==> src/rtl/uart_pkg.sv <==
// Shared types and helpers for the UART message transmitter family.
package uart_pkg;

    typedef enum logic [2:0] {
        ST_IDLE,
        ST_START_BIT,
        ST_DATA,
        ST_PARITY,
        ST_STOP,
        ST_GAP
    } state_t;

    localparam int PAR_NONE = 0;
    localparam int PAR_ODD  = 1;
    localparam int PAR_EVEN = 2;

    function automatic int frame_bits(input int data_bits, input int parity, input int stop_bits);
        return 1 + data_bits + ((parity != PAR_NONE) ? 1 : 0) + stop_bits;
    endfunction

endpackage

==> src/rtl/uart_baud_gen.sv <==
// Bit-time tick generator: o_tick is high on the last clock of every DIV-clock bit.
// i_clr holds the count at zero so a new start bit begins on a clean boundary.
module uart_baud_gen #(
    parameter int DIV = 87
) (
    input  logic i_clk,
    input  logic i_rst,
    input  logic i_clr,
    output logic o_tick
);

    logic [31:0] r_cnt;

    assign o_tick = (r_cnt == 32'(DIV - 1));

    always_ff @(posedge i_clk) begin
        if (i_rst || i_clr) begin
            r_cnt <= '0;
        end else if (o_tick) begin
            r_cnt <= '0;
        end else begin
            r_cnt <= r_cnt + 32'd1;
        end
    end

endmodule

==> src/rtl/uart_msg_tx.sv <==
// Serialises a runtime-selected prefix of a writable character buffer as UART frames.
// First start bit appears the clock after start is accepted; done pulses as the last stop bit ends.
module uart_msg_tx
    import uart_pkg::*;
#(
    parameter int CLK_FREQ    = 10000000,
    parameter int BAUD_RATE   = 115200,
    parameter int MSG_DEPTH   = 16,
    parameter int DATA_BITS   = 8,
    parameter int PARITY      = 0,
    parameter int STOP_BITS   = 1,
    parameter int GAP_CYCLES  = 100000,
    parameter int AUTO_REPEAT = 0,
    localparam int AW         = $clog2(MSG_DEPTH)
) (
    input  logic          i_clk,
    input  logic          i_rst,
    input  logic          i_wr_en,
    input  logic [AW-1:0] i_wr_addr,
    input  logic [7:0]    i_wr_data,
    input  logic [AW:0]   i_msg_len,
    input  logic          i_start,
    input  logic          i_stop_req,
    output logic          o_tx,
    output logic          o_busy,
    output logic [AW-1:0] o_char_idx,
    output logic          o_done
);

    localparam int          BAUD_DIV     = CLK_FREQ / BAUD_RATE;
    localparam logic [3:0]  LP_LAST_DATA = 4'(DATA_BITS - 1);
    localparam logic [3:0]  LP_LAST_STOP = 4'(STOP_BITS - 1);
    localparam logic [AW:0] LP_DEPTH     = (AW + 1)'(MSG_DEPTH);
    localparam logic [31:0] LP_GAP_LAST  = 32'(GAP_CYCLES - 1);
    localparam logic [7:0]  LP_MASK      = 8'((1 << DATA_BITS) - 1);

    state_t        r_state;
    state_t        w_next;
    logic [7:0]    r_mem [MSG_DEPTH];
    logic [AW:0]   r_len;
    logic [AW-1:0] r_char_idx;
    logic [3:0]    r_bit_cnt;
    logic [31:0]   r_gap_cnt;
    logic          r_stop;
    logic          r_done;

    logic          w_tick;
    logic          w_clr;
    logic          w_busy;
    logic          w_tx;
    logic [AW:0]   w_len_clamped;
    logic          w_start_ok;
    logic          w_last_char;
    logic          w_stop_any;
    logic          w_frame_end;
    logic          w_msg_end;
    logic [7:0]    w_data;
    logic          w_parity_bit;

    uart_baud_gen #(.DIV(BAUD_DIV)) u_baud (
        .i_clk  (i_clk),
        .i_rst  (i_rst),
        .i_clr  (w_clr),
        .o_tick (w_tick)
    );

    assign w_clr         = (r_state == ST_IDLE) || (r_state == ST_GAP);
    assign w_len_clamped = (i_msg_len > LP_DEPTH) ? LP_DEPTH : i_msg_len;
    assign w_start_ok    = (r_state == ST_IDLE) && i_start;
    assign w_last_char   = ({1'b0, r_char_idx} == (r_len - 1'b1));
    assign w_stop_any    = r_stop || i_stop_req;
    assign w_frame_end   = (r_state == ST_STOP) && w_tick && (r_bit_cnt == LP_LAST_STOP);
    // A pending stop request ends the message after the frame in flight.
    assign w_msg_end     = w_frame_end && (w_last_char || w_stop_any);
    assign w_data        = r_mem[r_char_idx] & LP_MASK;
    assign w_parity_bit  = (PARITY == PAR_ODD) ? ~^w_data : ^w_data;

    always_ff @(posedge i_clk) begin
        if (i_rst) begin
            r_state <= ST_IDLE;
        end else begin
            r_state <= w_next;
        end
    end

    always_comb begin
        w_next = r_state;
        case (r_state)
            ST_IDLE: begin
                if (w_start_ok && (w_len_clamped != '0)) begin
                    w_next = ST_START_BIT;
                end
            end
            ST_START_BIT: begin
                if (w_tick) begin
                    w_next = ST_DATA;
                end
            end
            ST_DATA: begin
                if (w_tick && (r_bit_cnt == LP_LAST_DATA)) begin
                    w_next = (PARITY != PAR_NONE) ? ST_PARITY : ST_STOP;
                end
            end
            ST_PARITY: begin
                if (w_tick) begin
                    w_next = ST_STOP;
                end
            end
            ST_STOP: begin
                if (w_frame_end) begin
                    if (!w_msg_end) begin
                        w_next = ST_START_BIT;
                    end else if ((AUTO_REPEAT != 0) && !w_stop_any) begin
                        w_next = (GAP_CYCLES == 0) ? ST_START_BIT : ST_GAP;
                    end else begin
                        w_next = ST_IDLE;
                    end
                end
            end
            ST_GAP: begin
                if (r_stop) begin
                    w_next = ST_IDLE;
                end else if (r_gap_cnt == LP_GAP_LAST) begin
                    w_next = ST_START_BIT;
                end
            end
            default: w_next = ST_IDLE;
        endcase
    end

    always_comb begin
        w_busy = (r_state != ST_IDLE);
        w_tx   = 1'b1;
        case (r_state)
            ST_START_BIT: w_tx = 1'b0;
            ST_DATA:      w_tx = w_data[r_bit_cnt[2:0]];
            ST_PARITY:    w_tx = w_parity_bit;
            default:      w_tx = 1'b1;
        endcase
    end

    always_ff @(posedge i_clk) begin
        if (i_rst) begin
            r_len      <= '0;
            r_char_idx <= '0;
            r_bit_cnt  <= '0;
            r_gap_cnt  <= '0;
            r_stop     <= 1'b0;
            r_done     <= 1'b0;
        end else begin
            r_done <= (w_start_ok && (w_len_clamped == '0)) || w_msg_end;

            if (w_start_ok) begin
                r_len      <= w_len_clamped;
                r_char_idx <= '0;
            end else if ((r_state == ST_STOP) && (w_next == ST_START_BIT)) begin
                r_char_idx <= (w_msg_end) ? '0 : r_char_idx + 1'b1;
            end else if ((r_state == ST_GAP) && (w_next == ST_START_BIT)) begin
                r_char_idx <= '0;
            end

            if (w_next == ST_IDLE) begin
                r_stop <= 1'b0;
            end else if (i_stop_req && (r_state != ST_IDLE)) begin
                r_stop <= 1'b1;
            end

            // Every phase change restarts the per-phase bit count.
            if (r_state != w_next) begin
                r_bit_cnt <= '0;
            end else if (w_tick && ((r_state == ST_DATA) || (r_state == ST_STOP))) begin
                r_bit_cnt <= r_bit_cnt + 4'd1;
            end

            r_gap_cnt <= (r_state == ST_GAP) ? r_gap_cnt + 32'd1 : '0;
        end
    end

    always_ff @(posedge i_clk) begin
        if (i_wr_en && !w_busy && (int'(i_wr_addr) < MSG_DEPTH)) begin
            r_mem[i_wr_addr] <= i_wr_data;
        end
    end

    assign o_tx       = w_tx;
    assign o_busy     = w_busy;
    assign o_char_idx = r_char_idx;
    assign o_done     = r_done;

endmodule

==> config.mk <==
export PLATFORM = asap7
export DESIGN_NAME = uart_msg_tx
export DESIGN_NICKNAME = d
export VERILOG_FILES = /design/src/rtl/uart_pkg.sv /design/src/rtl/uart_baud_gen.sv /design/src/rtl/uart_msg_tx.sv
export SDC_FILE = /design/constraint.sdc
export NUM_CORES = 1
export LEC_CHECK = 0
export ABC_CLOCK_PERIOD_IN_PS = 1110
export BUFFER_PORTS_ARGS = -buffer_cell BUFx2_ASAP7_75t_R
export CAP_MARGIN = 20
export CORE_MARGIN = 2
export CORE_UTILIZATION = 67
export CORNER = TC
export DETAILED_ROUTE_END_ITERATION = 16
export GPL_TIMING_DRIVEN = 1
export PLACE_DENSITY = 0.84
export SLEW_MARGIN = 20
export SYNTH_ARGS = -nofsm -noshare
export SYNTH_HDL_FRONTEND = slang
export SYNTH_HIERARCHICAL = 1
export SYNTH_MINIMUM_KEEP_SIZE = 0
export SYNTH_SLANG_ARGS = --single-unit
==> constraint.sdc <==
# times in ps, capacitances in fF
create_clock -name i_clk -period 1110 [get_ports i_clk]
set_clock_uncertainty 10 [all_clocks]
set_input_delay 166.5 -clock i_clk [delete_from_list [all_inputs] [get_ports i_clk]]
set_output_delay 166.5 -clock i_clk [all_outputs]
set_load 1 [all_outputs]
; Word-level counts from Yosys, hierarchy flattened
; Memories as Yosys holds them, arrays and structs flattened. A register that Yosys moved wholly into a read port is not among the register bits.
; Cells that the tools add are included.
[totals]
wordCells = 80
out_inout_bits = 7
ff_bits = 82
in_bits = 22
mem_count = 1
ramBits = 128
[memory_table]
columns = name, words, width, rd, rd_clocked_by_memory_dff, wr, line_no
row1 = r_mem, 16, 8, 1, 1, 1, uart_msg_tx.sv:39  ; logic [7:0] r_mem [MSG_DEPTH];
[classes]
n_bitwise = 1
mux = 20
n_reduce_logical = 32
eq_ne = 11
magnitude_cmp = 2
add_sub_neg = 5
[ops]
columns = op, count
row1 = adder 32 x 1 -> 32 bit (second input constant), 2
row2 = equality test 32 x 17 -> 1 bit (second input constant), 1
row3 = equality test 32 x 7 -> 1 bit (second input constant), 1
row4 = 2-to-1 mux 3 bit, 7
row5 = 2-to-1 mux 4 bit, 5
row6 = case mux 3 bit (6 select lines), 1
row7 = logical AND 1 bit, 12
row8 = OR reduction 2 bit, 5
row9 = adder 4 x 1 -> 4 bit (second input constant), 2
row10 = XOR reduction 8 bit, 1
row11 = equality test 3 x 1 -> 1 bit (second input constant), 2
row12 = equality test 3 x 2 -> 1 bit (second input constant), 2
row13 = equality test 3 bit (second input constant), 2
row14 = logical NOT 3 bit, 2
row15 = logical OR 1 bit, 6
row16 = equality test 4 x 5 -> 1 bit, 1
row17 = > comparator 5 bit (second input constant), 1
row18 = logical NOT 5 bit, 1
row19 = 2-to-1 mux 5 bit, 1
row20 = nonzero test 5 bit, 1
row21 = subtractor 5 x 1 -> 5 bit (second input constant), 1
row22 = equality test 4 x 3 -> 1 bit (second input constant), 1
row23 = logical NOT 4 bit, 1
row24 = less-than comparator 3 x 4 -> 1 bit (second input constant), 1
row25 = 8 further kinds, 11

; Depth between registers and ports, before layout
; Gate-level depths: netlist (run 1).
[depth]
word_depth = 13
mapped_depth = 11
mapped_depth_nobuf = 11

; Cells and area by module
; Netlist (run 1), hierarchy kept.
[modules_own_cells]
columns = mod, cells_per_inst, seq_area_each_um2, area_per_inst_um2, instances
row1 = uart_msg_tx, 988, 53.071, 125.811, 1
row2 = uart_baud_gen, 155, 9.331, 21.301, 1

; Worst setup path before layout (run 1)
; Ideal clock, no wire load.
[synth_path]
kind = reg-to-output
start = register (tool-made name)
end = output o_tx
setup_slack_ps = 564.4
t_arrival_ps = 369.1
path_stages_with_launch = 12
n_path_buf = 3
required_time_ps = 933.5
cell_sequence = DFFHQNx1 -> BUFx2 -> INVx1 -> BUFx2 -> BUFx2 -> OA211x2 -> OA33x2 -> NAND2x1 -> XNOR2x2 -> XNOR2x2 -> XNOR2x2 -> AO221x1
[synth_lines]
columns = item, line_no
row1 = "end, declared", uart_msg_tx.sv:24  ; output logic o_tx,

==> impl_metrics.sql, run 1 <==
INSERT INTO impl_metrics (metric_group, metric, value, unit) VALUES
('floorplanning', 'fp.coreArea', '214.9', 'um^2'),
('floorplanning', 'fp-row-count', '54', ''),
('sta', 'period_minus_slack', '850.1', 'ps'),
('place', 'placedInstanceArea', '147.6', 'um^2'),
('global_routing', 'first_pass_grt_wire_length', '3.986', 'mm'),
('final_layout', 'regArea', '62.45', 'um^2'),
('critical_path', 'worstSetupEndpointType', 'primary output', ''),
('sta', 'holdWs', '46.82', 'ps'),
('route', 'routed_via_density', '7.611', ''),
('place', 'gp_routability_congestion', '0.5559', ''),
('place', 'port_buffers', '28', ''),
('logic_synthesis', 'synth.avg_cell_area', '0.1287', 'um^2'),
('logic_synthesis', 'netlist_area', '147.1', 'um^2'),
('final_layout', 'antennaDiodeCount', '0', ''),
('clock_tree', 'clock_sinks', '214', ''),
('final_layout', 'syn2layout_area_growth', '4.827', '%'),
('global_routing', 'via_count_of_the_first_global_routing_pass', '8613', ''),
('hold_path', 'hold_depth', '1', ''),
('pwr', 'power.static_leakage', '131.6', 'nW'),
('logic_synthesis', 'synth.lib_cells_used.distinct', '31', ''),
('sta', 'slew_viol_final', '0', ''),
('critical_path', 'timing.critical_path.required', '934', 'ps'),
('clock_tree', 'cts_buffers', '25', ''),
('hold_path', 'hold_path_end', 'r_gap_cnt[27]', ''),
('logic_synthesis', 'mappedNetlistNets', '1165', ''),
('sta', 'setup-violations-final', '0', ''),
('global_routing', 'grt_start_max_net_pins', '61', ''),
('floorplanning', 'initial_utilization', '68.44', '%'),
('route', 'wire_length_per_cell', '1.950', 'um'),
('flow_run', 'cap_violations', '0', ''),
('clock_tree', 'clk_pin_slew_worst_paths', '17', 'ps'),
('critical_path', 'arrival', '674', 'ps'),
('sta', 'timing_worst_slew_pin_value', '238.3', 'ps'),
('route', 'route.detailed.drc', '0', ''),
('final_layout', 'drive_gt1_share', '25.80', '%'),
('final_layout', 'mostFrequentLayoutCells', 'DFFHQNx1_ASAP7_75t_R (212), NAND2x1_ASAP7_75t_R (133), AO21x1_ASAP7_75t_R (119)', ''),
('final_layout', 'most_common_cell_after_layout_fill_and_taps_aside', 'DFFHQNx1_ASAP7_75t_R', ''),
('route', 'detailroute.via_count', '9613', ''),
('sta', 'timing_hold_violations_final', '0', ''),
('clock_tree', 'cts_tree', 'done', ''),
('route', 'dr.pass1.iters', '4', ''),
('hold_path', 'min_from', 'r_gap_cnt[27]', ''),
('sta', 'summed_negative_setup_slack_over_all_endpoints', '0', 'ps'),
('clock_tree', 'clock_latency', '99', 'ps'),
('critical_path', 'crit_path_max_fanout', '54', ''),
('critical_path', 'timing.reg2reg.setup_slack', '598', 'ps'),
('final_layout', 'post-route-cell-area', '154.2', 'um^2'),
('final_layout', 'finish.net_count', '1158', ''),
('sta', 'share_of_the_clock_period_used_by_the_worst_path', '76.58', '%'),
('logic_synthesis', 'synth_seq_cells', '214', ''),
('final_layout', 'postLayoutCoreUtil', '71.75', '%'),
('sta', 'timing.max_slew.rel_slack', '25.53', '%'),
('pwr', 'power-per-cell-area', '4102', 'nW/um^2'),
('critical_path', 'worstSetupStartpointType', 'register', ''),
('clock_tree', 'cts_repair_resize_count', '0', ''),
('logic_synthesis', 'synth_seq_area_share', '42.42', '%'),
('logic_synthesis', 'yosys_synthesis_warning_count', '33', ''),
('pwr', 'irDropWorstVdd', '1.697', 'mV'),
('floorplanning', 'ioPinCount', '29', ''),
('floorplanning', 'die-height', '18.82', 'um'),
('logic_synthesis', 'postSynthCellCount', '1143', ''),
('clock_tree', 'h-tree-depth', '1', ''),
('critical_path', 'worst-setup-path-type', 'register to primary output', ''),
('final_layout', 'multi_input_comb_area', '75.76', 'um^2'),
('critical_path', 'regToRegStartpoint', 'r_gap_cnt[0]', ''),
('hold_path', 'min_path_type', 'register to register', ''),
('floorplanning', 'die-area', '354.1', 'um^2'),
('run_status', 'status', 'finished clean', ''),
('floorplanning', 'die_x', '18.82', 'um'),
('route', 'drt_iter0_markers', '213', ''),
('clock_tree', 'clock_tree.root_cell', 'BUFx4_ASAP7_75t_R', ''),
('clock_tree', 'post-cts-setup-buffers', '0', ''),
('route', 'drt-total-wl', '2.463', 'mm'),
('global_routing', 'groute.usage.overall', '7.997', '%'),
('critical_path', 'rr_worst_depth', '8', ''),
('sta', 'fmax', '1.176', 'GHz'),
('critical_path', 'timing.rr.end', 'r_gap_cnt[30]', ''),
('sta', 'rsz0062_at_grt', 'no', ''),
('clock_tree', 'postCtsHoldBufs', '0', ''),
('place', 'hpwl', '1.688', 'mm'),
('route', 'antenna_left', '0', ''),
('clock_tree', 'number_of_buffers_between_clock_root_and_the_deepest_sink', '3', ''),
('global_routing', 'global_route.overflow_total', '0', ''),
('final_layout', 'final.fill_count', '1135', '');
-- sequential cells by signal (all words and copies together) (netlist names), named ones only --
name          cells
r_mem           128
r_gap_cnt        32
u_baud/r_cnt     32
r_len             5
o_char_idx        4
r_bit_cnt         4
r_state           3
o_done            1
r_stop            1
-- where the power goes --
group | switching (mW) | internal, mW | leakage [nW]
registers | 0.0309 | 0.296 | 48.3
logic | 0.0459 | 0.0779 | 75.2
clock network | 0.0808 | 0.101 | 8.18
total | 0.158 | 0.475 | 132
-- stage by stage --
stage               std cells  total power [mW]  setup WS (ps)
finish                   1263            0.6326          259.9
global route             1263            0.6501          237.0
CTS                      1263            0.6341          265.9
detailed placement       1217            0.4567          371.8
global placement         1217            0.4554          377.4
floorplan                1143            0.4444          564.4
-- area by class of cell --
class	count	area share [%]
clock buffer	44	3.990
timing repair buffer	30	1.437
inverter	93	2.638
sequential	214	40.49
clock inverter	2	0.2742
tap	108	2.042
multi-input combinational	772	49.13
-- worst max-delay path: stages (launching register included) --
cell	delay [ps]
DFFHQNx2_ASAP7_75t_R	139
INVx1_ASAP7_75t_R	118
OA211x2_ASAP7_75t_R	86
OA33x2_ASAP7_75t_R	44
NAND2x1_ASAP7_75t_R	16
XNOR2x2_ASAP7_75t_R	37
XNOR2x2_ASAP7_75t_R	30
XNOR2x2_ASAP7_75t_R	34
AO221x1_ASAP7_75t_R	30
BUFx2_ASAP7_75t_R	23
-- synthesized netlist by cell type (all sizes together) --
master | instances | area share, %
AND2 | 50 | 3.1
AND3 | 65 | 3.9
AND4 | 15 | 1.0
AND5 | 7 | 0.56
AO21 | 119 | 7.1
AO221 | 4 | 0.40
AO31 | 1 | 0.16
AOI21 | 7 | 0.56
AOI211 | 2 | 0.24
AOI221 | 3 | 0.42
BUF | 64 | 3.3
DFFHQN | 214 | 42
INV | 93 | 2.8
NAND2 | 133 | 7.9
NOR2 | 109 | 6.5
OA21 | 41 | 2.8
OA211 | 68 | 5.4
OA22 | 1 | 0.099
OA31 | 1 | 0.15
OA33 | 10 | 0.99
OAI21 | 25 | 2.0
OAI22 | 1 | 0.099
OR2 | 20 | 1.2
OR3 | 36 | 2.1
OR4 | 21 | 1.5
OR5 | 7 | 0.56
XNOR2 | 12 | 1.3
XOR2 | 14 | 1.5
-- metal layers --
layer  vias to the layer above  track usage [%]  wire (um)
M3                         432            16.35       1204
M1                        3891                -          -
M5                           0            1.898         83
M2                        5214            19.08       1008
M6                           0                0          0
M7                           -                0          0
M4                          76            1.361        167
-- cells by family after synthesis --
logic type / share of synthesized area [%]
AOI/OAI and AO/OA: 20.40
xor gates and xnor gates: 2.834
buffers and inverters: 6.085
and+or+nand+nor: 28.27
DFF: 42.42
-- worst max-delay path by stage --
stage	endpoint	slack, ps
floorplan	o_tx	564
global placement	o_tx	377
detailed placement	o_tx	372
CTS	o_tx	266
global route	o_tx	237
finish	o_tx	260
No activity file was read; power rests on OpenSTA's default activity.
==> run 2, diff against run 1 <==
Settings changed: ABC_CLOCK_PERIOD_IN_PS 1110 to 680, CORE_UTILIZATION 67 to 56, PLACE_DENSITY 0.84 to 0.75.
Clock period 1110 ps to 680 ps, I/O delays scaled along.
==> impl_metrics.sql, run 2 (same netlist as run 1, synthesis figures left out) <==
INSERT INTO impl_metrics (metric_group, metric, value, unit) VALUES
('floorplanning', 'ioPinCount', '29', ''),
('final_layout', 'drive_gt1_share', '25.99', '%'),
('global_routing', 'grt_start_max_net_pins', '75', ''),
('final_layout', 'largest_register_ffs', '128', ''),
('global_routing', 'groute.usage.overall', '7.644', '%'),
('final_layout', 'regArea', '62.45', 'um^2'),
('final_layout', 'final_cells', '1276', ''),
('pwr', 'power-per-cell-area', '6839', 'nW/um^2'),
('final_layout', 'final.fill_count', '1377', ''),
('sta', 'fmax', '1.499', 'GHz'),
('floorplanning', 'fp-row-count', '59', ''),
('final_layout', 'max_flop_register', 'r_mem', ''),
('sta', 'summed_negative_setup_slack_over_all_endpoints', '0', 'ps'),
('sta', 'rsz0062_at_grt', 'no', ''),
('final_layout', 'antennaDiodeCount', '0', ''),
('critical_path', 'timing.critical_path.required', '568', 'ps'),
('pwr', 'power.static_leakage', '133.4', 'nW'),
('route', 'routed_via_density', '7.589', ''),
('sta', 'timing_hold_violations_final', '0', ''),
('place', 'hpwl', '1.826', 'mm'),
('sta', 'share_of_the_clock_period_used_by_the_worst_path', '98.13', '%'),
('clock_tree', 'clock_sinks', '214', ''),
('route', 'drt_iter0_markers', '260', ''),
('final_layout', 'most_common_cell_after_layout_fill_and_taps_aside', 'DFFHQNx1_ASAP7_75t_R', ''),
('floorplanning', 'die-area', '408.4', 'um^2'),
('critical_path', 'worstSetupEndpointType', 'primary output', ''),
('clock_tree', 'clock_tree.root_cell', 'BUFx4_ASAP7_75t_R', ''),
('clock_tree', 'postCtsHoldBufs', '0', ''),
('route', 'dr.pass1.iters', '4', ''),
('hold_path', 'hold_depth', '2', ''),
('clock_tree', 'clock_latency', '99', 'ps'),
('floorplanning', 'initial_utilization', '57.20', '%'),
('clock_tree', 'cts_tree', 'done', ''),
('pwr', 'irDropWorstVdd', '3.617', 'mV'),
('floorplanning', 'die_x', '20.21', 'um'),
('sta', 'period_minus_slack', '667.3', 'ps'),
('critical_path', 'rr_worst_depth', '8', ''),
('sta', 'setup-violations-final', '0', ''),
('final_layout', 'finish.net_count', '1160', ''),
('critical_path', 'crit_path_max_fanout', '74', ''),
('clock_tree', 'cts_buffers', '26', ''),
('clock_tree', 'h-tree-depth', '1', ''),
('place', 'number_of_cells_after_detailed_placement', '1228', ''),
('global_routing', 'via_count_of_the_first_global_routing_pass', '8666', ''),
('clock_tree', 'cts_repair_resize_count', '0', ''),
('final_layout', 'multi_input_comb_area', '75.76', 'um^2'),
('final_layout', 'syn2layout_area_growth', '5.481', '%'),
('final_layout', 'mostFrequentLayoutCells', 'DFFHQNx1_ASAP7_75t_R (212), NAND2x1_ASAP7_75t_R (133), AO21x1_ASAP7_75t_R (119)', ''),
('route', 'drt-total-wl', '2.672', 'mm'),
('global_routing', 'global_route.overflow_total', '0', ''),
('place', 'port_buffers', '28', ''),
('clock_tree', 'number_of_buffers_between_clock_root_and_the_deepest_sink', '3', ''),
('place', 'gp_routability_congestion', '0.5447', ''),
('route', 'antenna_left', '0', ''),
('route', 'route.detailed.drc', '0', ''),
('critical_path', 'arrival', '555', 'ps'),
('route', 'wire_length_per_cell', '2.094', 'um'),
('sta', 'holdWs', '15.36', 'ps'),
('clock_tree', 'clk_pin_slew_worst_paths', '16', 'ps'),
('sta', 'timing_worst_slew_pin_value', '237.8', 'ps'),
('global_routing', 'first_pass_grt_wire_length', '4.243', 'mm'),
('final_layout', 'layout_top_registers', 'r_mem (128), r_gap_cnt (32), u_baud/r_cnt (32)', ''),
('floorplanning', 'die-height', '20.21', 'um'),
('critical_path', 'worst-setup-path-type', 'register to primary output', ''),
('sta', 'slew_viol_final', '0', ''),
('hold_path', 'min_path_type', 'input pin to register', ''),
('floorplanning', 'fp.coreArea', '257.2', 'um^2'),
('critical_path', 'worstSetupStartpointType', 'register', ''),
('route', 'detailroute.via_count', '9683', ''),
('sta', 'timing.max_slew.rel_slack', '25.70', '%'),
('flow_run', 'cap_violations', '0', ''),
('clock_tree', 'post-cts-setup-buffers', '0', ''),
('run_status', 'status', 'finished clean', '');
==> run 2: cell types whose count changed in the layout (fill, tap and decap cells not counted) <==
| cell | delta |
|---|---|
| BUFx2_ASAP7_75t_R | -3 |
| CKINVDCx6p67_ASAP7_75t_R | -1 |
| INVx3_ASAP7_75t_R | +5 |
| BUFx8_ASAP7_75t_R | +1 |
| BUFx24_ASAP7_75t_R | +1 |
| BUFx10_ASAP7_75t_R | +3 |
| BUFx4f_ASAP7_75t_R | -3 |
==> run 2: metrics by stage <==
| step | worst slack (ps) | util [%] | instance area (um^2) | power [mW] |
|---|---|---|---|---|
| after global routing | 6.778 | 60.33 | 155.2 | 1.091 |
| after detailed placement | 132.9 | 57.59 | 148.1 | 0.7488 |
| after floorplan | 198.9 | - | 147.1 | 0.7253 |
| final | 12.74 | 60.33 | 155.2 | 1.061 |
| after CTS | 26.29 | 60.33 | 155.2 | 1.065 |
| after global placement | 134.9 | 57.59 | 148.1 | 0.7480 |
==> run 2: area by class of cell <==
cell class,instances,share of cell area (%)
clock inverter,6,0.2819
sequential,214,40.24
clock buffer,42,4.256
inverter,93,2.621
multi-input combinational,772,48.82
tap,118,2.217
timing repair buffer,31,1.560
==> run 2: worst paths after layout <==
kind | from | to | slack [ps]
max reg2reg | r_gap_cnt[0] | r_gap_cnt[30] | 168
min | i_rst | r_state[2] | 15
min reg2reg | r_gap_cnt[27] | r_gap_cnt[27] | 47
max | register | o_tx | 13
==> run 2: critical path, stage by stage (launching register included) <==
cell and delay [ps]:
DFFHQNx3_ASAP7_75t_R 107, BUFx10_ASAP7_75t_R 56, OA211x2_ASAP7_75t_R 55, OA33x2_ASAP7_75t_R 43, NAND2x1_ASAP7_75t_R 17, XNOR2x2_ASAP7_75t_R 37
XNOR2x2_ASAP7_75t_R 29, XNOR2x2_ASAP7_75t_R 34, AO221x1_ASAP7_75t_R 29, BUFx2_ASAP7_75t_R 22
==> run 2: where the power goes <==
part           leakage [nW]  internal (mW)  switching [mW]  total, mW
clock                  9.35          0.186           0.137      0.323
combinational          75.8          0.127          0.0767      0.204
sequential             48.3          0.483          0.0515      0.535
==> run 2: layer usage <==
metal	GRT usage, %	routed length (um)	up-vias
M7	0	0	-
M1	-	-	3896
M6	0	0	0
M4	1.280	210	74
M3	15.85	1324	441
M5	1.655	72	0
M2	18.19	1065	5272
==> run 3, diff against run 2 <==
Settings changed: ABC_AREA from default to 1, CAP_MARGIN 20 to default, CORE_UTILIZATION 56 to 57, PLACE_DENSITY 0.75 to 0.76.
==> impl_metrics.sql, run 3 <==
INSERT INTO impl_metrics (metric_group, metric, value, unit) VALUES
('logic_synthesis', 'synthTopCellsByArea', 'DFFHQNx1_ASAP7_75t_R (36%), NOR2x1_ASAP7_75t_R (14%), AOI21x1_ASAP7_75t_R (8.9%)', ''),
('final_layout', 'finish.net_count', '1370', ''),
('route', 'wire_length_per_cell', '1.989', 'um'),
('final_layout', 'antennaDiodeCount', '0', ''),
('logic_synthesis', 'yosys_synthesis_warning_count', '33', ''),
('clock_tree', 'cts_buffers', '26', ''),
('floorplanning', 'ioPinCount', '29', ''),
('critical_path', 'critical_path_max_stage_delay', '84', 'ps'),
('critical_path', 'crit_path_max_fanout', '58', ''),
('route', 'dr_wl_m3', '1.425', 'mm'),
('sta', 'rsz0062_at_grt', 'no', ''),
('route', 'drt_iter0_markers', '190', ''),
('pwr', 'power.static_leakage', '142.2', 'nW'),
('floorplanning', 'fp.coreArea', '293.0', 'um^2'),
('logic_synthesis', 'yosys-top-cells-count', 'NOR2x1_ASAP7_75t_R (266), DFFHQNx1_ASAP7_75t_R (214), AO21x1_ASAP7_75t_R (161)', ''),
('clock_tree', 'clock_sinks', '214', ''),
('clock_tree', 'number_of_buffers_between_clock_root_and_the_deepest_sink', '3', ''),
('logic_synthesis', 'netlist.top_cell.by_area', 'DFFHQNx1_ASAP7_75t_R', ''),
('hold_path', 'hold_depth', '2', ''),
('final_layout', 'largest_register_ffs', '128', ''),
('critical_path', 'path_cells', 'BUFx3 > NOR2x1 > OAI21x1 > AOI21x1 > NAND2x1 > NAND2x1 > XNOR2x1 > XOR2x1 > AND2x2 > OAI21x1 > BUFx2', ''),
('sta', 'share_of_the_clock_period_used_by_the_worst_path', '92.36', '%'),
('floorplanning', 'die-area', '454.7', 'um^2'),
('pwr', 'power-per-cell-area', '5932', 'nW/um^2'),
('clock_tree', 'clock_tree.root_cell', 'BUFx4_ASAP7_75t_R', ''),
('floorplanning', 'fp-row-count', '63', ''),
('logic_synthesis', 'netlist_area', '171.1', 'um^2'),
('final_layout', 'postLayoutCoreUtil', '59.89', '%'),
('clock_tree', 'h-tree-depth', '1', ''),
('critical_path', 'timing.critical_path.required', '568', 'ps'),
('flow_run', 'cap_violations', '0', ''),
('pwr', 'irDropWorstVdd', '1.853', 'mV'),
('sta', 'setup-violations-final', '0', ''),
('sta', 'summed_negative_setup_slack_over_all_endpoints', '0', 'ps'),
('route', 'routed_via_density', '7.126', ''),
('place', 'hpwl', '2.046', 'mm'),
('floorplanning', 'initial_utilization', '58.39', '%'),
('critical_path', 'cp_slowest_cell', 'BUFx3_ASAP7_75t_R', ''),
('final_layout', 'most_common_cell_after_layout_fill_and_taps_aside', 'NOR2x1_ASAP7_75t_R', ''),
('hold_path', 'hold_path_end', 'r_len[2]', ''),
('clock_tree', 'clk_pin_slew_worst_paths', '16', 'ps'),
('logic_synthesis', 'postSynthCellCount', '1367', ''),
('critical_path', 'worstSetupStartpointType', 'register', ''),
('critical_path', 'crit_buf_inv', '2', ''),
('global_routing', 'global_route.overflow_total', '0', ''),
('sta', 'fmax', '1.592', 'GHz'),
('global_routing', 'grt_start_max_net_pins', '71', ''),
('floorplanning', 'die_x', '21.32', 'um'),
('hold_path', 'min_path_type', 'input pin to register', ''),
('critical_path', 'worst-setup-path-type', 'register to primary output', ''),
('place', 'port_buffers', '28', ''),
('logic_synthesis', 'netlist.area_leader.share', '36.48', '%'),
('sta', 'timing_worst_slew_pin_value', '232.5', 'ps'),
('critical_path', 'timing.reg2reg.setup_slack', '221', 'ps'),
('place', 'placement.setup.worst_slack', '168.4', 'ps'),
('sta', 'slew_viol_final', '0', ''),
('place', 'gp_routability_congestion', '0.5667', ''),
('critical_path', 'cp_top_family', 'buffers and inverters', ''),
('logic_synthesis', 'synth_seq_area_share', '36.48', '%'),
('final_layout', 'final.fill_count', '1570', ''),
('route', 'dr.pass1.iters', '4', ''),
('clock_tree', 'cts_repair_resize_count', '0', ''),
('route', 'amount_of_wire_on_m4_after_detailed_routing', '218', 'um'),
('sta', 'timing_hold_violations_final', '0', ''),
('clock_tree', 'postCtsHoldBufs', '0', ''),
('run_status', 'status', 'finished clean', ''),
('route', 'drt-total-wl', '2.972', 'mm'),
('logic_synthesis', 'synth.avg_cell_area', '0.1252', 'um^2'),
('final_layout', 'mostFrequentLayoutCells', 'NOR2x1_ASAP7_75t_R (266), DFFHQNx1_ASAP7_75t_R (212), AO21x1_ASAP7_75t_R (161)', ''),
('critical_path', 'rr_worst_depth', '13', ''),
('floorplanning', 'die-height', '21.32', 'um'),
('global_routing', 'groute.usage.overall', '7.877', '%'),
('hold_path', 'min_from', 'i_msg_len[2]', ''),
('sta', 'period_minus_slack', '628.0', 'ps'),
('clock_tree', 'post-cts-setup-buffers', '0', ''),
('logic_synthesis', 'share_of_synthesized_flip_flops_with_an_asynchronous_set_or_reset', '0', '%'),
('final_layout', 'syn2layout_area_growth', '2.574', '%'),
('final_layout', 'max_flop_register', 'r_mem', ''),
('clock_tree', 'cts_tree', 'done', ''),
('final_layout', 'multi_input_comb_area', '95.63', 'um^2'),
('logic_synthesis', 'synth.most_common_cell', 'NOR2x1_ASAP7_75t_R', ''),
('critical_path', 'worstSetupEndpointType', 'primary output', ''),
('sta', 'timing.max_slew.rel_slack', '27.33', '%'),
('final_layout', 'regArea', '62.43', 'um^2'),
('clock_tree', 'clock_latency', '99', 'ps'),
('route', 'route.detailed.drc', '0', ''),
('final_layout', 'layout_top_registers', 'r_mem (128), r_gap_cnt (32), u_baud/r_cnt (32)', ''),
('final_layout', 'drive_gt1_share', '13.45', '%'),
('global_routing', 'first_pass_grt_wire_length', '4.858', 'mm'),
('logic_synthesis', 'synth_seq_cells', '214', ''),
('global_routing', 'via_count_of_the_first_global_routing_pass', '9975', ''),
('route', 'detailroute.via_count', '10646', ''),
('sta', 'final_critical_path_setup_slack', '51.98', 'ps'),
('route', 'antenna_left', '0', ''),
('logic_synthesis', 'dominantRegCellSynth', 'DFFHQNx1_ASAP7_75t_R', ''),
('critical_path', 'regToRegStartpoint', 'u_baud/r_cnt[28]', ''),
('logic_synthesis', 'synth.lib_cells_used.distinct', '39', ''),
('route', 'm2Wirelength', '1.239', 'mm'),
('critical_path', 'arrival', '516', 'ps'),
('logic_synthesis', 'mappedNetlistNets', '1389', '');
## run 3: worst max path at each step
stage                     startpoint  cells after the start  endpoint  slack [ps]
floorplan           u_baud/r_cnt[29]                     13  register         265
global placement            register                     11      o_tx         169
detailed placement          register                     11      o_tx         168
CTS                         register                     11      o_tx          64
global route                register                     11      o_tx          42
finish                      register                     11      o_tx          52
## run 3: routing by layer
metal	track usage (%)	vias to the layer above	share of wire, %
M6	0	0	0
M5	1.526	0	3.0
M4	1.290	77	7.3
M3	15.93	440	48
M1	-	4378	-
M7	0	-	0
M2	19.36	5751	42
## run 3: metrics by stage
| step | cells | power (mW) | cell area [um^2] | hold WS, ps |
|---|---|---|---|---|
| finish | 1494 | 1.041 | 175.5 | 18.56 |
| global route | 1494 | 1.070 | 175.5 | 11.67 |
| CTS | 1494 | 1.045 | 175.5 | 15.49 |
| detailed placement | 1446 | 0.7553 | 169.1 | 47.67 |
| global placement | 1446 | 0.7529 | 169.1 | 46.74 |
| floorplan | 1367 | 0.7364 | 171.1 | 44.10 |
## run 3: cells by family (layout without fill, tap and decap cells)
| group | after synthesis | after routing | share of synthesized area (%) |
|---|---|---|---|
| and+or+nand+nor | 557 | 557 | 29.96 |
| AOI/OAI and AO/OA | 373 | 373 | 22.79 |
| DFF | 214 | 214 | 36.48 |
| buffers and inverters | 190 | 191 | 7.627 |
| xor gates and xnor gates | 33 | 33 | 3.145 |
## run 3: power breakdown
group	leakage [nW]	total, mW	switching [mW]	internal (mW)
combinational	85.8	0.200	0.0897	0.110
clock	8.01	0.296	0.132	0.164
sequential	48.4	0.545	0.0563	0.488
## run 3: worst reg2reg max path, stage delays in order (launching register included)
cell and delay (ps):
DFFHQNx1_ASAP7_75t_R 74, INVx1_ASAP7_75t_R 27, OR4x1_ASAP7_75t_R 39, OR3x1_ASAP7_75t_R 34, NOR2x1_ASAP7_75t_R 21, INVx1_ASAP7_75t_R 23, OR3x1_ASAP7_75t_R 37, OR3x1_ASAP7_75t_R 29
AO21x1_ASAP7_75t_R 23, NOR2x1_ASAP7_75t_R 26, NAND3x1_ASAP7_75t_R 36, NOR2x2_ASAP7_75t_R 27, OAI21x1_ASAP7_75t_R 16, NOR2x1_ASAP7_75t_R 19
## run 3: layout make-up
class	instances	area share, %
timing repair buffer	33	1.412
sequential	214	35.58
tap	126	2.094
inverter	110	2.808
multi-input combinational	963	54.49
clock inverter	1	0.04154
clock buffer	47	3.573
